===== src/rtl/bcd_tick_pkg.sv =====
// bcd_tick_pkg: BCD digit types and single-digit increment, decrement and saturation helpers.
package bcd_tick_pkg;

    localparam int BCD_DIGIT_W = 4;

    typedef logic [BCD_DIGIT_W-1:0] bcd_digit_t;

    localparam bcd_digit_t BCD_MAX = 4'd9;
    localparam bcd_digit_t BCD_MIN = 4'd0;

    function automatic logic [BCD_DIGIT_W:0] bcd_digit_inc(input bcd_digit_t d);
        return (d >= BCD_MAX) ? {1'b1, BCD_MIN} : {1'b0, d + 4'd1};
    endfunction

    function automatic logic [BCD_DIGIT_W:0] bcd_digit_dec(input bcd_digit_t d);
        return (d == BCD_MIN) ? {1'b1, BCD_MAX} : {1'b0, d - 4'd1};
    endfunction

    function automatic bcd_digit_t bcd_sat(input bcd_digit_t d);
        return (d > BCD_MAX) ? BCD_MAX : d;
    endfunction

endpackage


===== src/rtl/sync_edge_detect.sv =====
// sync_edge_detect: synchronizes an asynchronous divided clock and emits a rise pulse
// that is suppressed for SYNC_STAGES+1 cycles after reset release.
module sync_edge_detect #(
    parameter int SYNC_STAGES = 2
) (
    input  logic clk_in,
    input  logic reset,
    input  logic tick_src,
    output logic rise
);

    localparam int ARM_CYC = SYNC_STAGES + 1;
    localparam int CW      = $clog2(ARM_CYC + 1);

    logic [SYNC_STAGES-1:0] sync_q;
    logic                   prev;
    logic [CW-1:0]          arm_cnt;
    logic                   arm;

    // A source held high through reset reaches sync_out before arm rises, so it never qualifies.
    assign arm  = (arm_cnt == CW'(ARM_CYC));
    assign rise = sync_q[SYNC_STAGES-1] & ~prev & arm;

    always_ff @(posedge clk_in or negedge reset) begin
        if (!reset) begin
            sync_q  <= '0;
            prev    <= 1'b0;
            arm_cnt <= '0;
        end else begin
            sync_q  <= {sync_q[SYNC_STAGES-2:0], tick_src};
            prev    <= sync_q[SYNC_STAGES-1];
            if (!arm) arm_cnt <= arm_cnt + CW'(1);
        end
    end

endmodule


===== src/rtl/bcd_tick_counter.sv =====
// bcd_tick_counter: counts synchronized rising edges of a divided clock in a BCD up/down counter.
// Optional sticky overflow flag enabled by BCD_TICK_COUNTER_OVF_STICKY_EN.
module bcd_tick_counter
    import bcd_tick_pkg::*;
#(
    parameter int DIGITS      = 4,
    parameter int SYNC_STAGES = 2
) (
    input  logic                  clk_in,
    input  logic                  reset,
    input  logic                  tick_src,
    input  logic                  en,
    input  logic                  up,
    input  logic                  clear,
    input  logic                  load,
    input  logic [4*DIGITS-1:0]   load_val,
    output logic [4*DIGITS-1:0]   count,
    output logic                  tick,
    output logic                  wrap
`ifdef BCD_TICK_COUNTER_OVF_STICKY_EN
    ,
    output logic                  ovf_sticky
`endif
);

    localparam int W = 4 * DIGITS;

    logic          rise;
    logic          step;
    logic [DIGITS:0] c;
    logic [W-1:0]  stepped;
    logic [W-1:0]  sat_val;

    sync_edge_detect #(.SYNC_STAGES(SYNC_STAGES)) u_sync (
        .clk_in  (clk_in),
        .reset   (reset),
        .tick_src(tick_src),
        .rise    (rise)
    );

    assign c[0] = 1'b1;
    assign step = rise & en & ~clear & ~load;

    // c[i] is the carry/borrow into digit i; c[DIGITS] set means the whole count rolled over.
    genvar i;
    generate
        for (i = 0; i < DIGITS; i++) begin : g_digit
            bcd_digit_t        d;
            logic [4:0]        r;
            assign d                    = count[4*i +: 4];
            assign r                    = up ? bcd_digit_inc(d) : bcd_digit_dec(d);
            assign stepped[4*i +: 4]    = c[i] ? r[3:0] : d;
            assign c[i+1]               = c[i] & r[4];
            assign sat_val[4*i +: 4]    = bcd_sat(load_val[4*i +: 4]);
        end
    endgenerate

    always_ff @(posedge clk_in or negedge reset) begin
        if (!reset) begin
            count <= '0;
            tick  <= 1'b0;
            wrap  <= 1'b0;
        end else begin
            tick <= rise;
            wrap <= step & c[DIGITS];
            if (clear)     count <= '0;
            else if (load) count <= sat_val;
            else if (step) count <= stepped;
        end
    end

`ifdef BCD_TICK_COUNTER_OVF_STICKY_EN
    always_ff @(posedge clk_in or negedge reset) begin
        if (!reset)                  ovf_sticky <= 1'b0;
        else if (clear)              ovf_sticky <= 1'b0;
        else if (step & c[DIGITS])   ovf_sticky <= 1'b1;
    end
`endif

endmodule


===== config.mk =====
export PLATFORM = asap7
export DESIGN_NAME = bcd_tick_counter
export DESIGN_NICKNAME = d
export VERILOG_FILES = /design/src/rtl/bcd_tick_pkg.sv /design/src/rtl/sync_edge_detect.sv /design/src/rtl/bcd_tick_counter.sv
export SDC_FILE = /design/constraint.sdc
export NUM_CORES = 1
export LEC_CHECK = 0
export ABC_AREA = 1
export BUFFER_PORTS_ARGS = -buffer_cell BUFx2_ASAP7_75t_R
export CAP_MARGIN = 30
export CORE_MARGIN = 1
export CORE_UTILIZATION = 25
export CORNER = BC
export CTS_BUF_LIST = BUFx2_ASAP7_75t_R
export DETAILED_ROUTE_END_ITERATION = 12
export PLACE_DENSITY_LB_ADDON = 0.25
export SLEW_MARGIN = 5
export SYNTH_ARGS = -nofsm -noshare
export SYNTH_HDL_FRONTEND = slang
export SYNTH_HIERARCHICAL = 1
export SYNTH_MINIMUM_KEEP_SIZE = 0
export SYNTH_SLANG_ARGS = --single-unit

===== constraint.sdc =====
# times in ps, capacitances in fF
create_clock -name clk_in -period 240 [get_ports clk_in]
set_input_delay 12 -clock clk_in [delete_from_list [all_inputs] [get_ports clk_in]]
set_output_delay 12 -clock clk_in [all_outputs]
set_load 0.5 [all_outputs]

; ---- Word level (Yosys, flattened, before mapping)
; Cells that the tools add are included.
[word_totals]
reg_bits = 23
out_inout_bits = 18
wordCells = 72
inputBits = 23
[op_classes]
add_sub_neg = 9
eq_ne = 1
magnitude_cmp = 8
muxes = 22
reduce_logical = 11
bitwise_logic = 12
[ops]
columns = op, count
row1 = 5-bit two-way mux, 12
row2 = 16-bit two-way mux, 3
row3 = 4-bit two-way mux, 7
row4 = "4-bit by 1-bit adder with 4-bit output, second input constant", 4
row5 = "4-bit >= comparator, second input constant", 4
row6 = "4-bit greater-than comparator, second input constant", 4
row7 = 4-bit logical NOT, 4
row8 = "4-bit by 1-bit subtractor with 4-bit output, second input constant", 4
row9 = 3-bit nonzero test, 4
row10 = 1-bit bitwise AND, 9
row11 = 2-bit AND reduction, 3
row12 = 1-bit NOT, 3
row13 = "2-bit by 1-bit adder with 2-bit output, second input constant", 1
row14 = "2-bit equality test, second input constant", 1

; ---- Depth between registers and ports, before layout
; Gate-level depths: netlist of the first run.
[logic_depth]
depth_word = 9
ltp_mapped = 10
depth_no_buf = 10

; ---- Modules after synthesis
; Netlist of the first run, hierarchy kept.
[by_module_without_submodules]
columns = mod, area_per_inst_um2, n_inst, seq_area_each_um2, cells_per_inst
row1 = bcd_tick_counter, 27.060, 1, 6.823, 229
row2 = sync_edge_detect, 2.814, 1, 1.895, 15

; ---- Worst setup path after synthesis of the first run
; No wires, ideal clock.
[synth_path]
kind = reg2reg
startpoint = register count[2]
endpoint = register count[12]
path_slack_ps = 51.6
setup_ps = 15.0
path_stages_with_launch = 8
t_arrival_ps = 173.4
path_cell_list = DFFASRHQNx1 > NAND3x1 > OAI21x1 > NAND2x2 > NOR2x2 > AOI21x1 > NAND2x1 > NAND2x1
[synth_between]
elab_chain_len = 7
word_cells_on_any_way = 9
classes_between = order compare (1) / mux (3) / bitwise (2) / reduce/logical (3)
[synth_rtl]
columns = item, line_no
row1 = "start, declared", bcd_tick_counter.sv:17  ; output logic [4*DIGITS-1:0] count,
row2 = "start signal, assigned", bcd_tick_counter.sv:67  ; else if (load) count <= sat_val;
row3 = "start signal, assigned", bcd_tick_counter.sv:68  ; else if (step) count <= stepped;
row4 = 4-bit >= comparator or 4-bit logical NOT (tied branches), "bcd_tick_pkg.sv:12, bcd_tick_pkg.sv:16"
row5 = 5-bit two-way mux (on tied branches), "bcd_tick_pkg.sv:12, bcd_tick_pkg.sv:16"
row6 = 5-bit two-way mux *, bcd_tick_counter.sv:51  ; assign r = up ? bcd_digit_inc(d) : bcd_digit_dec(d);
row7 = 1-bit bitwise AND * (2 in series), bcd_tick_counter.sv:53  ; assign c[i+1] = c[i] & r[4];
row8 = 3-bit nonzero test (no source line) *, -
row9 = 2-bit AND reduction (no source line) *, -
; Every way passes the cells marked *; elsewhere a longest branch is shown, timed or not.
; A chain may end at the register's enable or synchronous reset.

; ---- Worst setup path after layout of the first run
; Ends and elaborated chain as after synthesis.

==> impl_metrics.py, run 1 <==
metrics = {
    "sta": {
        "tns_ps": 0,
        "rsz0062_at_grt": "no",
        "fin_worst_skew_ps": 4.48,
        "drv_slew": 0,
        "clock.fmax_mhz": 4900,
        "slew_headroom_pct": 75.1,
        "hold_ws_ps": 1.12,
        "hold_viol": 0,
        "finalSetupViolCount": 0,
        "finalCriticalPeriod_ps": 204,
        "period_share_pct": 85.1,
        "max_slew.worst_pin.slew_ps": 79.6,
    },
    "clock_network": {
        "cts_tree": "done",
        "htreeDepth": 1,
        "cts_sinks": 23,
        "cts_buffers": 3,
        "cts_max_path_buffers": 2,
        "path_clk_slew_ps": 33,
        "clk_latency_ps": 38,
        "postCtsSetupBuffers": 0,
        "cts-root-buf": "BUFx2",
    },
    "cells_and_area": {
        "fin_area_sq_um": 36.7,
        "n_fill_cell": 610,
        "multiInputGateArea_sq_um": 18.4,
        "fin_cells": 395,
        "area_growth_pct": 22.8,
        "drive_above_1_share_pct": 32.4,
        "antenna_cells": 0,
        "regArea_sq_um": 8.72,
        "fin_util_pct": 31.3,
        "nets": 339,
    },
    "worst_setup_path": {
        "start_kind": "flop",
        "crit_arrival_ps": 230,
        "ff2ff_setup_slack_ps": 36,
        "crit_required_ps": 266,
        "r2r-start": "count[2]",
        "cp_max_fo": 4,
        "critPathCaptureType": "flop",
        "reg2reg_depth": 7,
        "r2r-end": "count[12]",
        "path_class": "flop to flop",
    },
    "detailed_routing": {
        "drc_errors": 0,
        "ant_nets": 0,
        "drt_pre_antenna_iters": 4,
        "drt_wl_total_microns": 644,
        "m4WireLength_microns": 42,
        "wl_m2_microns": 267,
        "via_per_inst": 5.80,
        "via_count": 2292,
        "avgRoutedWirePerCell_microns": 1.63,
        "wl_m3_microns": 317,
        "drtIter0Drc": 57,
    },
    "pwr": {
        "p_int_uw": 202,
        "cellPowerDensity_nw_per_um2": 10100,
        "p_leak_uw": 0.0183,
        "switchingPower_uw": 167,
        "p_comb_share_pct": 45.9,
        "p_sw_share_pct": 45.2,
        "ir_drop_mv": 2.43,
        "clkPwrFrac_pct": 18.3,
        "power_frac_seq_pct": 35.8,
    },
    "die": {
        "rows": 40,
        "die_w_microns": 12.9,
        "coreArea_sq_um": 117,
        "io_pins": 41,
        "die_h_microns": 12.9,
        "die-area_sq_um": 167,
        "start_util_pct": 25.5,
    },
    "grt": {
        "overflow": 0,
        "grt_pass1_vias": 2250,
        "grt_usage_pct": 4.95,
        "grt_max_degree": 24,
        "grt_pass1_wl_mm": 1.07,
    },
    "placement": {
        "io_buffers": 40,
        "dp_hpwl_microns": 523,
        "place_area_sq_um": 35.5,
        "dp_cells": 379,
        "finalWeightedCongestion": 0.514,
    },
    "status": {
        "status": "finished, final reports clean",
    },
    "synth": {
        "synth_largest_area_cell": "DFFASRHQNx1",
        "synth_cell_types": 27,
        "synthesis.area_sq_um": 29.9,
        "ys_seq_elements": 23,
        "netlist.area_leader.share_pct": 29.2,
        "synth_area_leaders": "DFFASRHQNx1 29%, OAI21x1 15%, NAND2x1 10%",
        "postSynthAreaPerCell_sq_um": 0.122,
        "netlist_instances": 244,
        "yosysSeqAreaShare_pct": 29.2,
        "synth_warnings": 33,
    },
    "hold_path": {
        "hp-start": "load_val[15]",
        "hold_end": "count[15]",
        "worstHoldPathCells": 5,
        "hold_class": "input pin to flop",
    },
    "run": {
        "maxCapViolations": 0,
    },
}
[state kept, by name (all words and copies together) (netlist names)]
name and cells:
count 16, u_sync/arm_cnt 2, u_sync/sync_q 2, tick 1
u_sync/prev 1, wrap 1
[per-layer routing]
| metal | part of all wire (%) | track usage (%) | vias to the layer above |
|---|---|---|---|
| M1 | - | - | 902 |
| M2 | 41 | 11.3 | 1263 |
| M3 | 49 | 10.3 | 105 |
| M4 | 6.5 | 1.42 | 22 |
| M5 | 2.5 | 1.07 | 0 |
| M6 | 0 | 0 | 0 |
| M7 | 0 | 0 | - |
[through the flow]
stage                     setup slack, ps  total power (uW)
final                                35.7               369
after detailed placement             40.4               302
after CTS                            35.5               373
after global placement               43.0               302
after global routing                 26.5               387
after floorplan                      51.6               267
[logic make-up after synthesis]
kind of cell	synth area share [%]
simple gates	30.4
compound gates	29.6
buf+inv	8.93
flops	29.2
xor+xnor	1.61
other cells	0.293
[cell usage after synthesis]
library cell  instances
AND2x2                8
AND3x1               11
AO21x1               12
AO32x1                1
AOI21x1              18
BUFx2                 5
BUFx3                 2
BUFx6f                1
DFFASRHQNx1          23
INVx1                29
INVx2                 5
INVx3                 3
INVx4                 1
INVx6                 1
NAND2x1              34
NAND2x2               7
NAND3x1               4
NAND3x2               1
NOR2x1               15
NOR2x2                3
NOR3x1                3
OA21x2               10
OAI21x1              39
OR2x2                 2
OR3x1                 1
TIEHIx1               2
XOR2x2                3
[cells in the final DEF, fill, tap and decap left out, types with 3 or more instances in the layout]
master / count
DFFASRHQNx1: 23
TIEHIx1: 23
NAND2x1: 34
AOI21x1: 18
INVx2: 6
NAND3x1: 4
XOR2x2: 3
NOR2x2: 3
OAI21x1: 39
AO21x1: 12
NOR3x1: 3
OA21x2: 10
AND3x1: 11
INVx1: 29
AND2x2: 8
BUFx2: 55
INVx3: 3
NOR2x1: 15
NAND2x2: 7
[worst max-delay path: stages, from the launching register on]
cell	delay, ps
DFFASRHQNx1	68
NAND3x1	30
OAI21x1	17
NAND2x2	20
NOR2x2	15
AOI21x1	22
NAND2x1	11
NAND2x1	9
[power groups by stage]
stage | clock network [uW] | logic, uW | registers (uW)
2_1_floorplan | 0 | 136 | 131
3_3_place_gp | 0 | 167 | 135
3_5_place_dp | 0 | 167 | 135
4_1_cts | 69.8 | 171 | 132
5_1_grt | 73.9 | 180 | 133
6_report | 67.5 | 169 | 132
[what timing repair did]
item / CTS / global route
hold buffers: 12 / 0
setup endpoints to repair: 0 / 0
hold endpoints to repair: 31 / 0
gates resized for setup: 0 / 0
[how the worst max path moves through the flow]
stage / startpoint / end / slack [ps] / cells after the start
finish: count[2] / count[12] / 36 / 7
CTS: count[2] / count[12] / 36 / 7
detailed placement: count[2] / count[13] / 40 / 7
floorplan: count[2] / count[12] / 52 / 7
global placement: count[2] / count[14] / 43 / 8
global route: count[2] / count[13] / 26 / 7
[area by class of cell]
cell class / count / share of cell area [%]
Multi-Input combinational cell: 172 / 50.2
Sequential cell: 23 / 23.8
Timing Repair Buffer: 54 / 10.8
Tap cell: 80 / 6.36
Inverter: 39 / 5.41
Tie cell: 23 / 2.74
Clock buffer: 3 / 0.596
Clock inverter: 1 / 0.159
(Power assumes the default switching activity.)
==> inputs of run 2 (changes only) <==
BUFFER_PORTS_ARGS = unset   (was -buffer_cell BUFx2_ASAP7_75t_R)
DONT_BUFFER_PORTS = 1   (was unset)
==> run 2 against run 1 <==
- fmax decreased by 2.6%
- sequential power about the same
- total power decreased by 0.17%
- global-route usage increased by 0.10 points
- combinational power about the same
- critical path depth increased by 1
- clock-buffer cell count increased by 1
- critical path type unchanged
- largest cell class unchanged
==> impl_metrics.py, run 2 (synthesis results as in run 1) <==
metrics = {
    "detailed_routing": {
        "drtIter0Drc": 47,
        "via_count": 2258,
        "m4WireLength_microns": 62,
        "drt_wl_total_microns": 669,
        "avgRoutedWirePerCell_microns": 1.71,
        "wl_m3_microns": 319,
        "ant_nets": 0,
        "wl_m2_microns": 260,
        "via_per_inst": 5.77,
        "drt_pre_antenna_iters": 3,
        "drc_errors": 0,
    },
    "worst_setup_path": {
        "cp_top_family": "simple AND/OR/NAND/NOR gates",
        "crit_buf_inv": 1,
        "path_depth": 8,
        "crit_required_ps": 266,
        "setup.worst_path.start": "count[4]",
        "crit_arrival_ps": 235,
        "reg2reg_depth": 8,
        "path_cells": "NAND2x1 -> NOR2x1 -> OAI21x1 -> NAND2x2 -> NOR2x2 -> OAI21x1 -> OAI21x1 -> BUFx2",
        "start_kind": "flop",
        "path_class": "flop to flop",
        "cp_slowest_cell": "DFFASRHQNx1",
        "critPathCaptureType": "flop",
        "critPathMaxStageDelay_ps": 59,
        "r2r-start": "count[4]",
        "cp_max_fo": 4,
        "cpMostUsedCell": "OAI21x1",
    },
    "grt": {
        "grt_max_degree": 24,
        "overflow": 0,
        "grt_usage_pct": 5.05,
        "grt_pass1_vias": 2247,
        "grt_pass1_wl_mm": 1.07,
    },
    "cells_and_area": {
        "drive_above_1_share_pct": 31.5,
        "antenna_cells": 0,
        "layout_commonest_cell": "BUFx2",
        "fin_util_pct": 31.0,
        "nets": 335,
        "top_register": "count",
        "area_growth_pct": 21.8,
        "largest_reg_flops": 16,
        "final_cell_mix": "53 x BUFx2, 39 x OAI21x1, 34 x NAND2x1, 29 x INVx1",
        "top_regs": "count (16), u_sync/arm_cnt (2), u_sync/sync_q (2)",
        "n_fill_cell": 597,
        "fin_area_sq_um": 36.4,
    },
    "die": {
        "io_pins": 41,
        "rows": 40,
        "die_h_microns": 12.9,
        "die_w_microns": 12.9,
        "start_util_pct": 25.5,
        "die-area_sq_um": 167,
        "coreArea_sq_um": 117,
    },
    "hold_path": {
        "worstHoldPathCells": 5,
        "hold_class": "input pin to flop",
        "hp-start": "up",
    },
    "pwr": {
        "p_leak_uw": 0.0183,
        "cellPowerDensity_nw_per_um2": 10100,
        "ir_drop_mv": 2.90,
    },
    "placement": {
        "finalWeightedCongestion": 0.525,
        "io_buffers": 0,
        "place_worst_setup_slack_ps": 40.0,
        "place_area_sq_um": 32.5,
        "dp_hpwl_microns": 506,
    },
    "sta": {
        "clock.fmax_mhz": 4770,
        "rsz0062_at_grt": "no",
        "tns_ps": 0,
        "hold_viol": 0,
        "drv_slew": 0,
        "worst_slack_ps": 30.2,
        "fin_worst_skew_ps": 2.97,
        "hold_ws_ps": 5.42,
        "finalCriticalPeriod_ps": 210,
        "period_share_pct": 87.4,
        "max_slew.worst_pin.slew_ps": 116,
        "finalSetupViolCount": 0,
        "slew_headroom_pct": 63.9,
    },
    "clock_network": {
        "cts_sinks": 23,
        "clk_latency_ps": 37,
        "cts_resized": 0,
        "holdBufCountCts": 49,
        "path_clk_slew_ps": 30,
        "cts_tree": "done",
        "cts_max_path_buffers": 2,
        "cts_buffers": 3,
        "cts-root-buf": "BUFx2",
        "htreeDepth": 1,
        "postCtsSetupBuffers": 0,
    },
    "run": {
        "maxCapViolations": 0,
    },
    "status": {
        "status": "finished, final reports clean",
    },
}
[run 2: worst paths after layout]
| check | endpoint | slack, ps |
|---|---|---|
| worst max-delay path | count[10] | 30 |
| worst min-delay path | count[6] | 5 |
| worst max register to register | count[10] | 30 |
| worst min register to register | u_sync/sync_q[1] | 32 |
| max in group asynchronous | count[3] | 215 |
| min in group asynchronous | wrap | 8 |
[run 2: area by class of cell]
class                   instances  area, sq um  share of cell area [%]
clock buffers                   4        0.292                   0.801
well taps                      80         2.33                    6.41
multi-input cells             172         18.4                    50.6
repair buffers                 50         3.66                    10.1
tie cells                      23         1.01                    2.76
inverters                      39         1.98                    5.45
flip-flops and latches         23         8.72                    24.0
[run 2: power by group]
group	internal [uW]	switching (uW)	total (uW)	leakage [uW]
Sequential	114	18.1	132	0.00255
Clock	22.4	47.0	69.4	0.000174
Combinational	69.6	97.3	167	0.0155
[run 2: stage by stage]
step           std cells  total power, uW
2_1_floorplan        265              267
5_1_grt              391              385
3_3_place_gp         338              275
4_1_cts              391              373
3_5_place_dp         338              275
6_report             391              368
[run 2: per-layer routing]
metal  part of all wire [%]  track usage (%)
M5                      3.7             1.42
M6                        0                0
M7                        0                0
M4                      9.3             2.19
M2                       39             10.8
M3                       48             10.3
[run 2: tightest hold or removal path, stage by stage]
cell and delay (ps):
OAI21x1 8, OAI21x1 8, AOI21x1 8, BUFx2 12, OAI21x1 6
==> inputs of run 3 (changes only) <==
CORE_ASPECT_RATIO = 1.5   (was unset)
CORE_UTILIZATION = 65   (was 25)
==> run 3 against run 2 <==
- clock power down 6.6%
- worst hold slack lost 5.0 ps
- combinational power hardly changed
- critical path depth did not move
- clock skew up 1.7 ps
- setup slack got worse by 1.5 ps
- routed wire length shrank 12%
- critical endpoint unchanged
- largest cell class unchanged
- largest power group unchanged
==> impl_metrics.py, run 3 (synthesis results as in run 1) <==
metrics = {
    "detailed_routing": {
        "drt_wl_total_microns": 586,
        "drc_errors": 0,
        "via_count": 2294,
        "drtIter0Drc": 36,
        "drt_pre_antenna_iters": 3,
        "via_per_inst": 6.25,
        "ant_nets": 0,
        "avgRoutedWirePerCell_microns": 1.60,
    },
    "die": {
        "die_h_microns": 10.3,
        "coreArea_sq_um": 44.6,
        "rows": 30,
        "io_pins": 41,
        "die_w_microns": 7.54,
        "die-area_sq_um": 77.6,
        "start_util_pct": 67.0,
    },
    "sta": {
        "clock.fmax_mhz": 4730,
        "max_slew.worst_pin.slew_ps": 76.0,
        "finalSetupViolCount": 0,
        "drv_slew": 0,
        "tns_ps": 0,
        "fin_worst_skew_ps": 4.70,
        "hold_ws_ps": 0.465,
        "hold_viol": 0,
        "finalCriticalPeriod_ps": 211,
        "rsz0062_at_grt": "no",
        "period_share_pct": 88.1,
        "slew_headroom_pct": 76.3,
    },
    "placement": {
        "io_buffers": 0,
        "finalWeightedCongestion": 0.539,
        "dp_hpwl_microns": 438,
    },
    "pwr": {
        "switchingPower_uw": 161,
        "ir_drop_mv": 4.59,
        "p_leak_uw": 0.0180,
        "p_sw_share_pct": 44.6,
        "p_comb_share_pct": 45.4,
        "clkPwrFrac_pct": 18.0,
        "p_int_uw": 200,
        "cellPowerDensity_nw_per_um2": 10200,
        "power_frac_seq_pct": 36.6,
    },
    "worst_setup_path": {
        "crit_arrival_ps": 237,
        "reg2reg_depth": 8,
        "path_class": "flop to flop",
        "cp_top_family": "simple AND/OR/NAND/NOR gates",
        "path_cells": "NAND2x1 -> NOR2x1 -> OAI21x1 -> NAND2x2 -> NOR2x2 -> OAI21x1 -> OAI21x1 -> BUFx2",
        "critPathCaptureType": "flop",
        "start_kind": "flop",
        "cpMostUsedCell": "OAI21x1",
        "crit_buf_inv": 1,
        "cp_max_fo": 4,
        "path_depth": 8,
        "cp_slowest_cell": "DFFASRHQNx1",
        "critPathMaxStageDelay_ps": 59,
        "crit_required_ps": 265,
    },
    "clock_network": {
        "postCtsSetupBuffers": 0,
        "cts_tree": "done",
        "cts_max_path_buffers": 2,
        "cts_buffers": 3,
        "cts_resized": 0,
        "htreeDepth": 1,
        "path_clk_slew_ps": 29,
        "cts_sinks": 23,
        "clk_latency_ps": 38,
        "cts-root-buf": "BUFx2",
    },
    "cells_and_area": {
        "top_regs": "count (16), u_sync/arm_cnt (2), u_sync/sync_q (2)",
        "layout_commonest_cell": "BUFx2",
        "area_growth_pct": 18.8,
        "nets": 331,
        "antenna_cells": 0,
        "drive_above_1_share_pct": 30.6,
        "final_cell_mix": "48 x BUFx2, 39 x OAI21x1, 34 x NAND2x1, 29 x INVx1",
        "top_register": "count",
        "regArea_sq_um": 8.72,
        "n_fill_cell": 233,
        "largest_reg_flops": 16,
        "multiInputGateArea_sq_um": 18.4,
        "fin_util_pct": 79.6,
    },
    "run": {
        "maxCapViolations": 0,
    },
    "grt": {
        "grt_pass1_vias": 2278,
        "overflow": 0,
        "grt_max_degree": 24,
        "grt_usage_pct": 9.45,
        "grt_pass1_wl_microns": 976,
    },
    "hold_path": {
        "hold_class": "input pin to flop",
        "worstHoldPathCells": 5,
    },
    "status": {
        "status": "finished, final reports clean",
    },
}
run 3: power by group through the flow:
stage	sequential [uW]	combinational [uW]	clock, uW
after floorplan	131	136	0
after global placement	135	136	0
after detailed placement	135	138	0
after CTS	132	163	64.8
after global routing	133	171	67.4
final	132	164	64.8
run 3: area by class of cell:
cell class                 count  area share, %
multi-input combinational    172           51.8
sequential                    23           24.6
timing repair buffer          46           9.49
inverter                      39           5.59
tap                           60           4.93
tie                           23           2.83
clock buffer                   3          0.616
clock inverter                 1          0.164
run 3: per-layer routing:
layer | vias to the layer above | routed length (microns) | global-route usage, %
M1 | 886 | - | -
M3 | 159 | 317 | 20.9
M6 | 0 | 0 | 0
M4 | 36 | 77 | 3.47
M5 | 0 | 32 | 3.94
M2 | 1213 | 159 | 17.3
M7 | - | 0 | 0
run 3: stage by stage:
stage / cell area [sq um] / instances / power, uW / setup WS [ps]
3_3_place_gp: 31.9 / 318 / 271 / 43.1
6_report: 35.5 / 367 / 361 / 28.7
4_1_cts: 35.5 / 367 / 360 / 31.3
2_1_floorplan: 30.8 / 265 / 267 / 51.6
5_1_grt: 35.5 / 367 / 372 / 21.8
3_5_place_dp: 31.9 / 318 / 273 / 40.4
run 3: tightest hold or removal path, delay by kind of cell:
| kind | cells | cell delay, ps |
|---|---|---|
| AND/OR/NAND/NOR | 2 | 16 |
| buffers and inverters | 1 | 11 |
| AO/OA/AOI/OAI | 2 | 11 |
run 3: worst paths after layout:
check,end,start,slack (ps)
max in group asynchronous,count[4],reset,215
worst max-delay path,count[10],count[4],29
min in group asynchronous,tick,reset,2
worst min register to register,u_sync/sync_q[1],u_sync/sync_q[0],33
worst max register to register,count[10],count[4],29
worst min-delay path,count[15],load_val[15],0.5
run 3: timing repair:
item,in CTS,in global routing
setup endpoints to repair,0,0
hold endpoints to repair,40,0
hold buffers,45,0
